File: config.mk
export PLATFORM = asap7
export DESIGN_NAME = op_sequencer
export DESIGN_NICKNAME = d
export VERILOG_FILES = /design/src/rtl/op_sequencer_pkg.sv /design/src/rtl/op_down_counter.sv /design/src/rtl/op_sequencer.sv
export SDC_FILE = /design/constraint.sdc
export NUM_CORES = 1
export LEC_CHECK = 0
export BUFFER_PORTS_ARGS = -buffer_cell BUFx4_ASAP7_75t_R
export CORE_UTILIZATION = 45
export CORNER = TC
export CTS_CLUSTER_DIAMETER = 10
export DETAILED_ROUTE_END_ITERATION = 12
export PLACE_DENSITY = 0.76
export SLEW_MARGIN = 20
export SYNTH_ARGS = -nofsm -noshare
export SYNTH_HDL_FRONTEND = slang
export SYNTH_SLANG_ARGS = --single-unit
File: constraint.sdc
# times in ps, capacitances in fF
create_clock -name clk -period 420 [get_ports clk]
set_input_delay 0 -clock clk [delete_from_list [all_inputs] [get_ports clk]]
set_output_delay 0 -clock clk [all_outputs]
set_load 0.5 [all_outputs]
File: src/rtl/op_sequencer_pkg.sv
// Shared constants for the macro-op sequencer: macro opcodes,
// micro-op codes and the FSM state encoding.
package op_sequencer_pkg;

    localparam logic [2:0] MAC_LOAD  = 3'd0;
    localparam logic [2:0] MAC_ADD   = 3'd1;
    localparam logic [2:0] MAC_MOVE  = 3'd2;
    localparam logic [2:0] MAC_SHR   = 3'd3;
    localparam logic [2:0] MAC_STORE = 3'd4;
    localparam logic [2:0] MAC_MUL   = 3'd5;

    localparam logic [4:0] MOP_LOAD_CLR = 5'd0;
    localparam logic [4:0] MOP_LOAD_ADD = 5'd1;
    localparam logic [4:0] MOP_CLRX_ADD = 5'd2;
    localparam logic [4:0] MOP_SHR      = 5'd3;
    localparam logic [4:0] MOP_STORE    = 5'd4;
    localparam logic [4:0] MOP_NOP      = 5'd31;

    localparam int CNT_W = 5;

    typedef enum logic [2:0] {
        S_IDLE,
        S_SINGLE,
        S_SHIFT,
        S_MUL_ADD,
        S_MUL_SHR,
        S_MUL_STORE
    } state_e;

    // A count field of zero stands for the full sixteen iterations.
    function automatic logic [CNT_W-1:0] iter_count(input logic [3:0] c);
        return (c == 4'd0) ? 5'd16 : {1'b0, c};
    endfunction

endpackage

File: src/rtl/op_down_counter.sv
// Remaining-iteration counter: loads N, counts down per iteration
// and flags the final iteration; it never steps below 1.
module op_down_counter
    import op_sequencer_pkg::*;
(
    input  logic             clk,
    input  logic             reset,
    input  logic             i_load,
    input  logic [CNT_W-1:0] i_load_val,
    input  logic             i_dec,
    output logic             o_last
);

    logic [CNT_W-1:0] r_cnt;

    // Load on acceptance, otherwise step down while above one.
    always_ff @(posedge clk) begin
        if (reset) begin
            r_cnt <= '0;
        end else if (i_load) begin
            r_cnt <= i_load_val;
        end else if (i_dec && (r_cnt > 5'd1)) begin
            r_cnt <= r_cnt - 5'd1;
        end
    end

    assign o_last = (r_cnt == 5'd1);

endmodule

File: src/rtl/op_sequencer.sv
// Expands macro-instructions into a registered stream of micro-ops
// for the downstream control decoder.
module op_sequencer
    import op_sequencer_pkg::*;
(
    input  logic       clk,
    input  logic       reset,
    input  logic       instr_valid,
    input  logic [2:0] instr_opcode,
    input  logic [3:0] instr_count,
    output logic       instr_ready,
    output logic [4:0] operacao,
    output logic       op_valid,
    output logic       busy,
    output logic       done,
    output logic       err
);

    state_e     r_state;
    state_e     w_state_n;
    logic [4:0] r_op;
    logic [4:0] w_op_n;
    logic       r_op_valid;
    logic       w_op_valid_n;
    logic       r_done;
    logic       w_done_n;
    logic       r_err;
    logic       w_err_set;
    logic       w_accept;
    logic       w_load;
    logic       w_dec;
    logic       w_last;

    assign w_accept    = instr_valid && (r_state == S_IDLE);
    assign instr_ready = (r_state == S_IDLE);
    assign busy        = !instr_ready;
    assign operacao    = r_op;
    assign op_valid    = r_op_valid;
    assign done        = r_done;
    assign err         = r_err;

    op_down_counter u_cnt (
        .clk        (clk),
        .reset      (reset),
        .i_load     (w_load),
        .i_load_val (iter_count(instr_count)),
        .i_dec      (w_dec),
        .o_last     (w_last)
    );

    // State and all outputs are registered; reset wins over a handshake.
    always_ff @(posedge clk) begin
        if (reset) begin
            r_state    <= S_IDLE;
            r_op       <= MOP_NOP;
            r_op_valid <= 1'b0;
            r_done     <= 1'b0;
            r_err      <= 1'b0;
        end else begin
            r_state    <= w_state_n;
            r_op       <= w_op_n;
            r_op_valid <= w_op_valid_n;
            r_done     <= w_done_n;
            r_err      <= r_err | w_err_set;
        end
    end

    // Next state plus the micro-op to present in the following cycle.
    always_comb begin
        w_state_n    = r_state;
        w_op_n       = MOP_NOP;
        w_op_valid_n = 1'b0;
        w_done_n     = 1'b0;
        w_err_set    = 1'b0;
        w_load       = 1'b0;
        w_dec        = 1'b0;
        case (r_state)
            S_IDLE: begin
                if (w_accept) begin
                    w_load       = 1'b1;
                    w_op_valid_n = 1'b1;
                    case (instr_opcode)
                        MAC_LOAD: begin
                            w_state_n = S_SINGLE;
                            w_op_n    = MOP_LOAD_CLR;
                        end
                        MAC_ADD: begin
                            w_state_n = S_SINGLE;
                            w_op_n    = MOP_LOAD_ADD;
                        end
                        MAC_MOVE: begin
                            w_state_n = S_SINGLE;
                            w_op_n    = MOP_CLRX_ADD;
                        end
                        MAC_STORE: begin
                            w_state_n = S_SINGLE;
                            w_op_n    = MOP_STORE;
                        end
                        MAC_SHR: begin
                            w_state_n = S_SHIFT;
                            w_op_n    = MOP_SHR;
                        end
                        MAC_MUL: begin
                            w_state_n = S_MUL_ADD;
                            w_op_n    = MOP_CLRX_ADD;
                        end
                        default: begin
                            w_op_valid_n = 1'b0;
                            w_err_set    = 1'b1;
                            w_done_n     = 1'b1;
                        end
                    endcase
                end
            end
            S_SINGLE: begin
                w_state_n = S_IDLE;
                w_done_n  = 1'b1;
            end
            S_SHIFT: begin
                w_dec = 1'b1;
                if (w_last) begin
                    w_state_n = S_IDLE;
                    w_done_n  = 1'b1;
                end else begin
                    w_op_n       = MOP_SHR;
                    w_op_valid_n = 1'b1;
                end
            end
            S_MUL_ADD: begin
                w_state_n    = S_MUL_SHR;
                w_op_n       = MOP_SHR;
                w_op_valid_n = 1'b1;
            end
            S_MUL_SHR: begin
                w_dec        = 1'b1;
                w_op_valid_n = 1'b1;
                if (w_last) begin
                    w_state_n = S_MUL_STORE;
                    w_op_n    = MOP_STORE;
                end else begin
                    w_state_n = S_MUL_ADD;
                    w_op_n    = MOP_CLRX_ADD;
                end
            end
            S_MUL_STORE: begin
                w_state_n = S_IDLE;
                w_done_n  = 1'b1;
            end
            default: begin
                w_state_n = S_IDLE;
            end
        endcase
    end

endmodule
# After elaboration in Yosys (flattened, before gate mapping)
# Index checks and enable logic that the tools add are counted.
# totals
in_bits	10
wordCells	62
reg_bits	16
out_inout_bits	10
# op_classes
magnitude_cmp	1
bitwise_logic	1
muxes	25
n_addsub	1
n_eq_ne	14
reduce_logical	14
# ops
op	n
two-way mux 5 bit	5
one-hot mux 5 bit (5 select lines)	1
one-hot mux 5 bit (4 select lines)	1
equality test 3 x 2 -> 1 bit, second input constant	4
equality test 3 bit, second input constant	4
two-way mux 3 bit	4
one-hot mux 3 bit (4 select lines)	1
two-way mux 1 bit	10
one-hot mux 3 bit (3 select lines)	1
OR reduction 2 bit	4
equality test 3 x 1 -> 1 bit, second input constant	2
zero test 3 bit	2
one-hot mux 1 bit (3 select lines)	2
OR reduction 6 bit	1
equality test 5 x 1 -> 1 bit, second input constant	1
> comparator 5 x 1 -> 1 bit, second input constant	1
subtractor 5 x 1 -> 5 bit, second input constant	1
zero test 4 bit	1
inequality test 2 x 1 -> 1 bit, second input constant	2
inequality test 4 x 2 -> 1 bit, second input constant	1
OR reduction 4 bit	1
AND reduction 3 bit	1
logical AND 1 bit	2
nonzero test 2 bit	1
2 further kinds	2

# Logic depth before layout (Yosys ltp)
# Gate-level depths: netlist of the first run.
# depth
ltp_word	6
ltp_mapped	6
ltp_nobuf	4

# Hierarchy
# From an unflattened synthesis of the first run, not the netlist that was laid out.
# hier_totals
hier_cells	109
hier_area_um2	13.195
# modules_own_cells
module	area_per_inst_um2	cells_per_inst	n_inst	seq_area_each_um2
op_sequencer	8.048	69	1	2.916
op_down_counter	5.147	40	1	1.458

# Least setup slack after synthesis of the first run
# OpenSTA, ideal clock, no wires.
# synth_path
kind	register to register
from	register r_state[2]
to	register u_cnt.r_cnt[2]
setup_time_ps	20.1
arrival_ps	208.0
required_ps	399.9
synth_period_minus_slack_ps	228.1
setup_slack_ps	191.9
n_path_buf	0
stages_incl_launch_ff	5
path_cell_list	DFFHQNx1 -> XNOR2x1 -> OR4x1 -> XOR2x2 -> OA211x2
# synth_between
elab_chain_len	5
word_cells_on_any_way	11
classes_between	2 x eq/ne; 4 x mux; 5 x reduce/logical
# synth_lines
item	line	source
start: declaration	op_sequencer.sv:19	state_e r_state;
start signal: assignment	op_sequencer.sv:60	r_state <= w_state_n;
equality test 3 bit (tied with other cells)	op_sequencer.sv:77	case (r_state)
OR reduction 2 bit (no line) or logical AND 1 bit (tied branches)	-	
two-way mux 1 bit, on equally long branches	op_sequencer.sv:77, op_sequencer.sv:79	
logical AND 1 bit or two-way mux 1 bit (tied branches)	op_down_counter.sv:22, op_sequencer.sv:77	
nonzero test 2 bit (no line) or two-way mux 5 bit (tied branches)	-	
end signal: assignment	op_down_counter.sv:21	r_cnt <= i_load_val;
end signal: assignment	op_down_counter.sv:23	r_cnt <= r_cnt - 5'd1;
end: declaration	op_down_counter.sv:14	logic [CNT_W-1:0] r_cnt;
# Several ways; a longest one is shown, not always the timed one.
# A chain may end at the register's enable or synchronous reset.

# Worst setup path in the final report of the first run
# layout_path
from	register r_state[1]
to	register r_state[0]
# layout_between
elab_chain_len	4
word_cells_on_any_way	10
classes_between	6 x eq/ne; 1 x mux; 3 x reduce/logical
# layout_lines
item	line	source
zero test 3 bit	op_sequencer.sv:34, op_sequencer.sv:77	
logical AND 1 bit	op_sequencer.sv:34	assign w_accept = instr_valid && (r_state == S_IDLE);
inequality test 2 x 1 -> 1 bit (no line)	-	
AND reduction 3 bit (no line)	-	
# Several ways; a longest one is shown, not always the timed one.

==> qor.txt, run 1 <==
status -> finished clean
DRC viols -> 0
Setup WS post-layout -> 158 ps
Hold Path Class -> in -> reg
largest net degree at the start of global routing -> 12
Via Count -> 925
antenna violation net count after detailed routing -> 0
DR iter-0 viols -> 20
Rel. slew slack -> 0.783
number of max-cap violations -> 0
Clock Latency Late Sink -> 44 ps
Die Y -> 7.25 um
worst-margin pin slew -> 69.3 ps
Async S/R FF share, synth -> 0
clk sink count -> 15
root buf cell -> BUFx2
Final Cycle Share -> 0.624
Top Ports -> 20
core area -> 26.6 um^2
Leak -> 13.7 nW
gr usage total -> 0.0563
H-tree depth -> 1
routed length per placed instance -> 1.32 um
DPL Wire Length -> 167 um
Final TNS setup -> 0 ps
area leader, netlist -> DFFHQNx1
Syn Area/Cell -> 0.123 um^2
Critical Path Sink Type -> flop
Netlist cell types -> 29
CTS Buf Count -> 3
post-synthesis sequential area ratio -> 0.352
endpoints failing setup -> 0
Std-Cell Rows -> 19
die width -> 7.25 um
first-pass GRT wire length -> 374 um
CP max-delay cell -> DFFHQNx1
die area -> 52.6 um^2
Reg clk slew, reported paths -> 29 ps
Area Overhead vs Synth -> 26.8%
Ys Warns -> 1
DP Worst Slack -> 174 ps
Fill cells -> 143
commonest non-fill, non-tap cell in the layout -> BUFx4
1st-pass router iterations -> 2
post_cts resized -> 0
Initial Utilization -> 0.467
crit path cell chain -> AND4x2 -> OAI21x1 -> AO21x1 -> AOI21x1 -> BUFx2
final hold vios -> 0
number of global-route vias before repair -> 935
Final Max Tran Viols -> 0
number of diodes -> 0
Max stage delay on crit path -> 84 ps
Area after DPL -> 14.7 um^2
f_max -> 3820 MHz
fin area -> 15.7 um^2
clock period minus worst slack -> 262 ps
Post-Synthesis Cells -> 101
Post-synth top flop -> DFFHQNx1
synth top area cells -> DFFHQNx1, INVx1, BUFx6f
DR vias/cell -> 5.61
Post-Synthesis Cell Area -> 12.4 um^2
clock skew -> 4.29 ps
buffers added on ports -> 19
most frequent cells in the layout -> BUFx4, INVx1, DFFHQNx1, BUFx2, NAND2x1
Critical Setup Path Class -> reg -> reg
CTS tree -> done
Crit path required time -> 456 ps
Worst Setup Start Kind -> flop
fraction of layout cells with a size suffix above 1 -> 0.417
crit path DAT -> 298 ps
Syn Nets -> 111
Final nets -> 138
gr ovfl total -> 0
flops & latches, synth -> 15
Power Density -> 9940 nW/um^2
unrepaired setup endpoints after global routing -> no
peak supply drop -> 4.80 mV
routability cong. -> 0.463
Yosys top cell area share -> 0.352
clk buf depth -> 2
Routed WL -> 217 um
CP max FO -> 11
[sequential cells by signal, summed over array words and instances (netlist names)]
name	cells
u_cnt.r_cnt	5
operacao	4
err	1
r_state	3
done	1
op_valid	1
[report_power, final]
group	internal [mW]	switching [mW]
clock	0.0173	0.0138
sequential	0.0557	0.00733
combinational	0.0354	0.0271
total	0.108	0.0482
[cell families after synthesis]
| kind of cell | synth area share |
|---|---|
| flops | 0.352 |
| compound gates | 0.207 |
| xor+xnor | 0.0399 |
| simple gates | 0.263 |
| buf+inv | 0.128 |
| fa+ha+maj | 0.0106 |
[critical path, delay by kind of cell, from the launching register on]
family / cells / cell delay [ps]
AOI/OAI and AO/OA: 3 / 80
DFF: 1 / 84
buffers and inverters: 1 / 20
and+or+nand+nor: 1 / 69
[path summary, 6_finish.rpt]
kind	start	to	slack, ps	depth (start not counted)
worst max-delay path	r_state[1]$_SDFFE_PP0P_	r_state[0]$_SDFFE_PP0P_	158	5
worst min-delay path	instr_valid	u_cnt.r_cnt[4]$_SDFFE_PP0P_	3	3
worst max register to register	r_state[1]$_SDFFE_PP0P_	r_state[0]$_SDFFE_PP0P_	158	5
worst min register to register	err$_SDFF_PP0_	err$_SDFF_PP0_	67	2
[Yosys cell counts (2+ instances only)]
cell	instances
AND3x1	6
INVx1	18
AO32x1	2
DFFHQNx1	15
NAND2x1	7
AO21x1	5
AOI21x1	4
OR3x1	3
BUFx6f	5
AND4x1	2
OR2x2	6
NOR2x1	4
OA21x2	5
OA211x2	2
AND2x2	2
AND4x2	2
[area by class of cell]
class | instances | area, um^2 | share of cell area
Timing Repair Buffer | 28 | 2.60 | 0.165
Multi-Input combinational cell | 62 | 6.46 | 0.410
Inverter | 18 | 0.787 | 0.0500
Clock buffer | 4 | 0.423 | 0.0269
Sequential cell | 15 | 4.37 | 0.278
Tap cell | 38 | 1.11 | 0.0704
[layer usage]
metal	GRT usage	vias to the layer above	wire length, um
M1	-	389	-
M2	0.120	462	81
M3	0.112	55	104
M4	0.0211	19	19
M5	0.0233	0	12
M6	0	0	0
M7	0	-	0
[repair_timing]
item,4_1_cts,5_1_grt
endpoints found under the hold margin,5,1
setup buffers,0,0
hold buffers,8,1
[stage by stage]
step                 util  total power [mW]  instances  hold slack [ps]
floorplan               -             0.115        101            -3.28
global placement    0.552             0.125        152             25.7
detailed placement  0.552             0.126        152             26.5
CTS                 0.589             0.157        164            0.259
global route        0.592             0.163        165             1.14
finish              0.592             0.157        165             2.52
Note: power is estimated with default switching activity, not from simulation.
==> run 2: changes to the inputs <==
Clock period 420 ps to 251 ps, I/O delays scaled along.
==> run 2 against run 1 <==
Compared with the run above: sequential power increased by 62%; worst setup slack worse by 140 ps; die area is the same; total power grew 63%.
==> qor.txt, run 2 (same netlist as run 1, synthesis figures left out) <==
buffers added on ports -> 19
clk buf depth -> 2
Rel. slew slack -> 0.828
H-tree depth -> 1
root buf cell -> BUFx2
antenna violation net count after detailed routing -> 0
DR vias/cell -> 5.83
fin area -> 15.9 um^2
final hold vios -> 0
Sw Pwr -> 0.0824 mW
Final TNS setup -> 0 ps
Initial Utilization -> 0.467
gr usage total -> 0.0614
Area after DPL -> 15.1 um^2
Net Sw Frac -> 0.323
clk sink count -> 15
commonest non-fill, non-tap cell in the layout -> BUFx4
die area -> 52.6 um^2
Clk pwr share -> 0.154
Worst Setup Start Kind -> flop
Reg with most FFs -> u_cnt.r_cnt
CTS Buf Count -> 3
max reg flops -> 5
Final Max Tran Viols -> 0
Max stage delay on crit path -> 72 ps
combinational fraction of design power -> 0.445
Int Power -> 0.173 mW
fraction of layout cells with a size suffix above 1 -> 0.431
Reg power frac -> 0.400
crit path cell chain -> AND3x1 -> NAND2x1 -> OR5x1 -> AOI21x1 -> BUFx2
crit path DAT -> 273 ps
status -> finished clean
largest net degree at the start of global routing -> 9
Final nets -> 141
Via Count -> 980
CTS tree -> done
f_max -> 4220 MHz
DR iter-0 viols -> 38
CP max-delay cell -> DFFHQNx1
clock skew -> 3.02 ps
unrepaired setup endpoints after global routing -> no
most frequent cells in the layout -> BUFx4, INVx1, DFFHQNx1, BUFx2, NAND2x1
Reg clk slew, reported paths -> 27 ps
number of global-route vias before repair -> 946
1st-pass router iterations -> 2
DPL Wire Length -> 183 um
Area Overhead vs Synth -> 28.1%
Routed WL -> 227 um
Std-Cell Rows -> 19
postcts setup bufs -> 0
Die Y -> 7.25 um
Power, Total -> 0.255 mW
CP max FO -> 7
Clock Latency Late Sink -> 44 ps
Crit path required time -> 287 ps
routability cong. -> 0.481
Leak -> 14.2 nW
number of max-cap violations -> 0
routed length per placed instance -> 1.35 um
first-pass GRT wire length -> 401 um
endpoints failing setup -> 0
Critical Path Sink Type -> flop
DRC viols -> 0
gr ovfl total -> 0
die width -> 7.25 um
Critical Setup Path Class -> reg -> reg
core area -> 26.6 um^2
Top Ports -> 20
Power Density -> 16100 nW/um^2
Fill cells -> 138
worst-margin pin slew -> 54.9 ps
Hold Path Class -> in -> reg
number of diodes -> 0
peak supply drop -> 7.71 mV
clock period minus worst slack -> 237 ps
Final Cycle Share -> 0.945
==> run 2: changes by cell type in the layout (fill, tap and decap cells not counted), sizes merged <==
cell	delta
BUF	+3
==> run 2: critical path: cells and delay by family, from the launching register on <==
family | cells | cell delay [ps]
AOI/OAI and AO/OA | 1 | 13
and+or+nand+nor | 3 | 125
buffers and inverters | 1 | 18
DFF | 1 | 72
==> run 2: layout make-up <==
| cell class | count | area [um^2] | area share |
|---|---|---|---|
| flip-flops and latches | 15 | 4.37 | 0.275 |
| well taps | 38 | 1.11 | 0.0697 |
| repair buffers | 31 | 2.89 | 0.181 |
| clock buffers | 4 | 0.292 | 0.0183 |
| inverters | 18 | 0.787 | 0.0495 |
| multi-input cells | 62 | 6.46 | 0.406 |
==> run 2: worst paths after layout <==
check / from / depth (start not counted) / slack, ps / endpoint
worst max-delay path: r_state[1]$_SDFFE_PP0P_ / 5 / 14 / u_cnt.r_cnt[4]$_SDFFE_PP0P_
worst min-delay path: instr_opcode[2] / 3 / 3 / err$_SDFF_PP0_
worst max register to register: r_state[1]$_SDFFE_PP0P_ / 5 / 14 / u_cnt.r_cnt[4]$_SDFFE_PP0P_
worst min register to register: err$_SDFF_PP0_ / 2 / 67 / err$_SDFF_PP0_
==> run 2: through the flow <==
step / cells / worst slack [ps] / utilization / hold WS [ps]
after floorplan: 101 / 22.9 / - / -3.28
after global placement: 157 / 29.7 / 0.568 / 25.3
final: 168 / 13.9 / 0.598 / 3.46
after CTS: 168 / 14.8 / 0.598 / 2.60
after global routing: 168 / 4.38 / 0.598 / 2.86
after detailed placement: 157 / 26.4 / 0.568 / 26.1
==> run 2: power groups by stage <==
| stage | sequential [mW] | clock (mW) | combinational [mW] |
|---|---|---|---|
| floorplan | 0.104 | 0 | 0.0883 |
| global placement | 0.105 | 0 | 0.110 |
| detailed placement | 0.105 | 0 | 0.111 |
| CTS | 0.102 | 0.0401 | 0.114 |
| global route | 0.103 | 0.0421 | 0.120 |
| finish | 0.102 | 0.0394 | 0.114 |
==> run 2: metal layers <==
metal | vias up | wire, um | GRT usage
M2 | 499 | 76 | 0.129
M1 | 394 | - | -
M4 | 20 | 24 | 0.0244
M7 | - | 0 | 0
M6 | 0 | 0 | 0
M5 | 0 | 14 | 0.0324
M3 | 67 | 111 | 0.117
==> run 2: repair_timing <==
action	CTS	global route
gates resized for setup	0	0
hold buffers	7	0
hold endpoints to repair	5	0
==> run 3: changes to the inputs <==
Clock period 251 ps to 285 ps, I/O delays scaled along.
==> run 3 against run 2 <==
Compared with the run above: cell area is 2.7% lower; total power is 15% lower; global-route usage is 0.71 points lower; sequential cell count stayed put; utilization is 1.6 points lower; sequential power is 9% lower; clock skew is 0.32 ps higher; via count is 5.5% lower; clock-buffer cell count stayed put; largest cell class unchanged.
==> qor.txt, run 3 (same netlist as run 1, synthesis figures left out) <==
critical path depth -> 5
unrepaired setup endpoints after global routing -> no
core area -> 26.6 um^2
routed length per placed instance -> 1.30 um
Via Count -> 926
CP max-delay cell -> DFFHQNx1
clock period minus worst slack -> 255 ps
Final nets -> 136
1st-pass router iterations -> 2
antenna violation net count after detailed routing -> 0
DRT M2 WL -> 72 um
endpoints failing setup -> 0
DRC viols -> 0
DP Worst Slack -> 38.4 ps
Final Max Tran Viols -> 0
Top Ports -> 20
commonest non-fill, non-tap cell in the layout -> BUFx4
Critical Path Sink Type -> flop
first-pass GRT wire length -> 363 um
Area Overhead vs Synth -> 24.5%
CTS Buf Count -> 3
gr ovfl total -> 0
Initial Utilization -> 0.467
f_max -> 3920 MHz
Final Util -> 0.582
crit path cell chain -> AND3x1 -> NAND2x1 -> OR5x1 -> AOI21x1 -> BUFx2
number of diodes -> 0
Setup WS post-layout -> 29.9 ps
critical path capture point -> u_cnt.r_cnt[4]$_SDFFE_PP0P_
fraction of layout cells with a size suffix above 1 -> 0.408
R2R cell count -> 5
Final TNS setup -> 0 ps
clk buf depth -> 2
Leak -> 13.3 nW
fin area -> 15.5 um^2
Buf+Inv Stages, Crit Path -> 1
Rel. slew slack -> 0.782
Critical Setup Path Class -> reg -> reg
status -> finished clean
Die Y -> 7.25 um
Hold Path Class -> in -> reg
CTS tree -> done
peak supply drop -> 6.58 mV
routability cong. -> 0.463
most frequent cells in the layout -> BUFx4, INVx1, DFFHQNx1, BUFx2, NAND2x1
DPL Wire Length -> 166 um
Clock Latency Late Sink -> 43 ps
final hold vios -> 0
Crit path required time -> 318 ps
M3 WL -> 101 um
Power Density -> 14100 nW/um^2
setup slack, reg-to-reg -> 30 ps
gr usage total -> 0.0543
RR Startpoint -> r_state[1]$_SDFFE_PP0P_
buffers added on ports -> 19
number of global-route vias before repair -> 924
CP max FO -> 8
clock skew -> 3.34 ps
highest routing layer actually used -> M5
Area after DPL -> 14.7 um^2
die area -> 52.6 um^2
worst-margin pin slew -> 69.7 ps
largest net degree at the start of global routing -> 12
clk sink count -> 15
root buf cell -> BUFx2
die width -> 7.25 um
FF-to-FF End -> u_cnt.r_cnt[4]$_SDFFE_PP0P_
DR vias/cell -> 5.68
CP Launch Point -> r_state[1]$_SDFFE_PP0P_
M4 wire length -> 24 um
Reg clk slew, reported paths -> 27 ps
Worst Setup Start Kind -> flop
Std-Cell Rows -> 19
max reg flops -> 5
Reg with most FFs -> u_cnt.r_cnt
H-tree depth -> 1
DR iter-0 viols -> 17
critical path's top delay family -> simple AND/OR/NAND/NOR gates
postcts setup bufs -> 0
Max stage delay on crit path -> 83 ps
number of max-cap violations -> 0
crit path DAT -> 288 ps
Final Cycle Share -> 0.895
Routed WL -> 212 um
## run 3: metal layers
metal  GRT usage  vias to the layer above
M5        0.0249                        0
M4        0.0236                       17
M3         0.110                       61
M7             0                        -
M1             -                      385
M6             0                        0
M2         0.107                      463
## run 3: cell type report
| cell class | instances | area (um^2) |
|---|---|---|
| clock buffer | 4 | 0.292 |
| fill | 145 | 11.1 |
| inverter | 18 | 0.787 |
| multi-input combinational | 62 | 6.46 |
| sequential | 15 | 4.37 |
| tap | 38 | 1.11 |
| timing repair buffer | 26 | 2.45 |
## run 3: how the worst min path moves through the flow
| stage | start | end | slack [ps] | cells past startpoint |
|---|---|---|---|---|
| after floorplan | instr_opcode[1] | r_state[0]$_SDFFE_PP0P_ | -3 | 1 |
| after global placement | instr_opcode[1] | r_state[0]$_SDFFE_PP0P_ | 26 | 2 |
| after detailed placement | reset | u_cnt.r_cnt[4]$_SDFFE_PP0P_ | 26 | 2 |
| after CTS | instr_opcode[0] | r_state[0]$_SDFFE_PP0P_ | 2 | 3 |
| after global routing | instr_opcode[2] | err$_SDFF_PP0_ | 2 | 3 |
| final | instr_opcode[2] | err$_SDFF_PP0_ | 3 | 3 |
## run 3: metrics by stage
step / instances / power, mW / hold slack [ps]
after floorplan: 101 / 0.169 / -3.28
after detailed placement: 152 / 0.185 / 26.0
after global placement: 152 / 0.184 / 25.7
after CTS: 162 / 0.218 / 1.54
after global routing: 163 / 0.226 / 2.23
final: 163 / 0.217 / 3.37
## run 3: what timing repair did
action | CTS | global route
endpoints found under the hold margin | 5 | 1
hold buffers | 6 | 1
setup endpoints to repair | 0 | 0
resized for setup | 0 | 0
## run 3: worst reg2reg max path, stage delays in order (launching register included)
cell	delay (ps)
DFFHQNx1	83
AND3x1	58
NAND2x1	22
OR5x1	52
AOI21x1	13
BUFx2	18
## run 3: where the power goes
| part | switching [mW] | total [mW] | internal (mW) |
|---|---|---|---|
| Sequential | 0.0105 | 0.0926 | 0.0821 |
| Combinational | 0.0396 | 0.0908 | 0.0512 |
| Clock | 0.0198 | 0.0341 | 0.0143 |
| Total | 0.0699 | 0.217 | 0.148 |
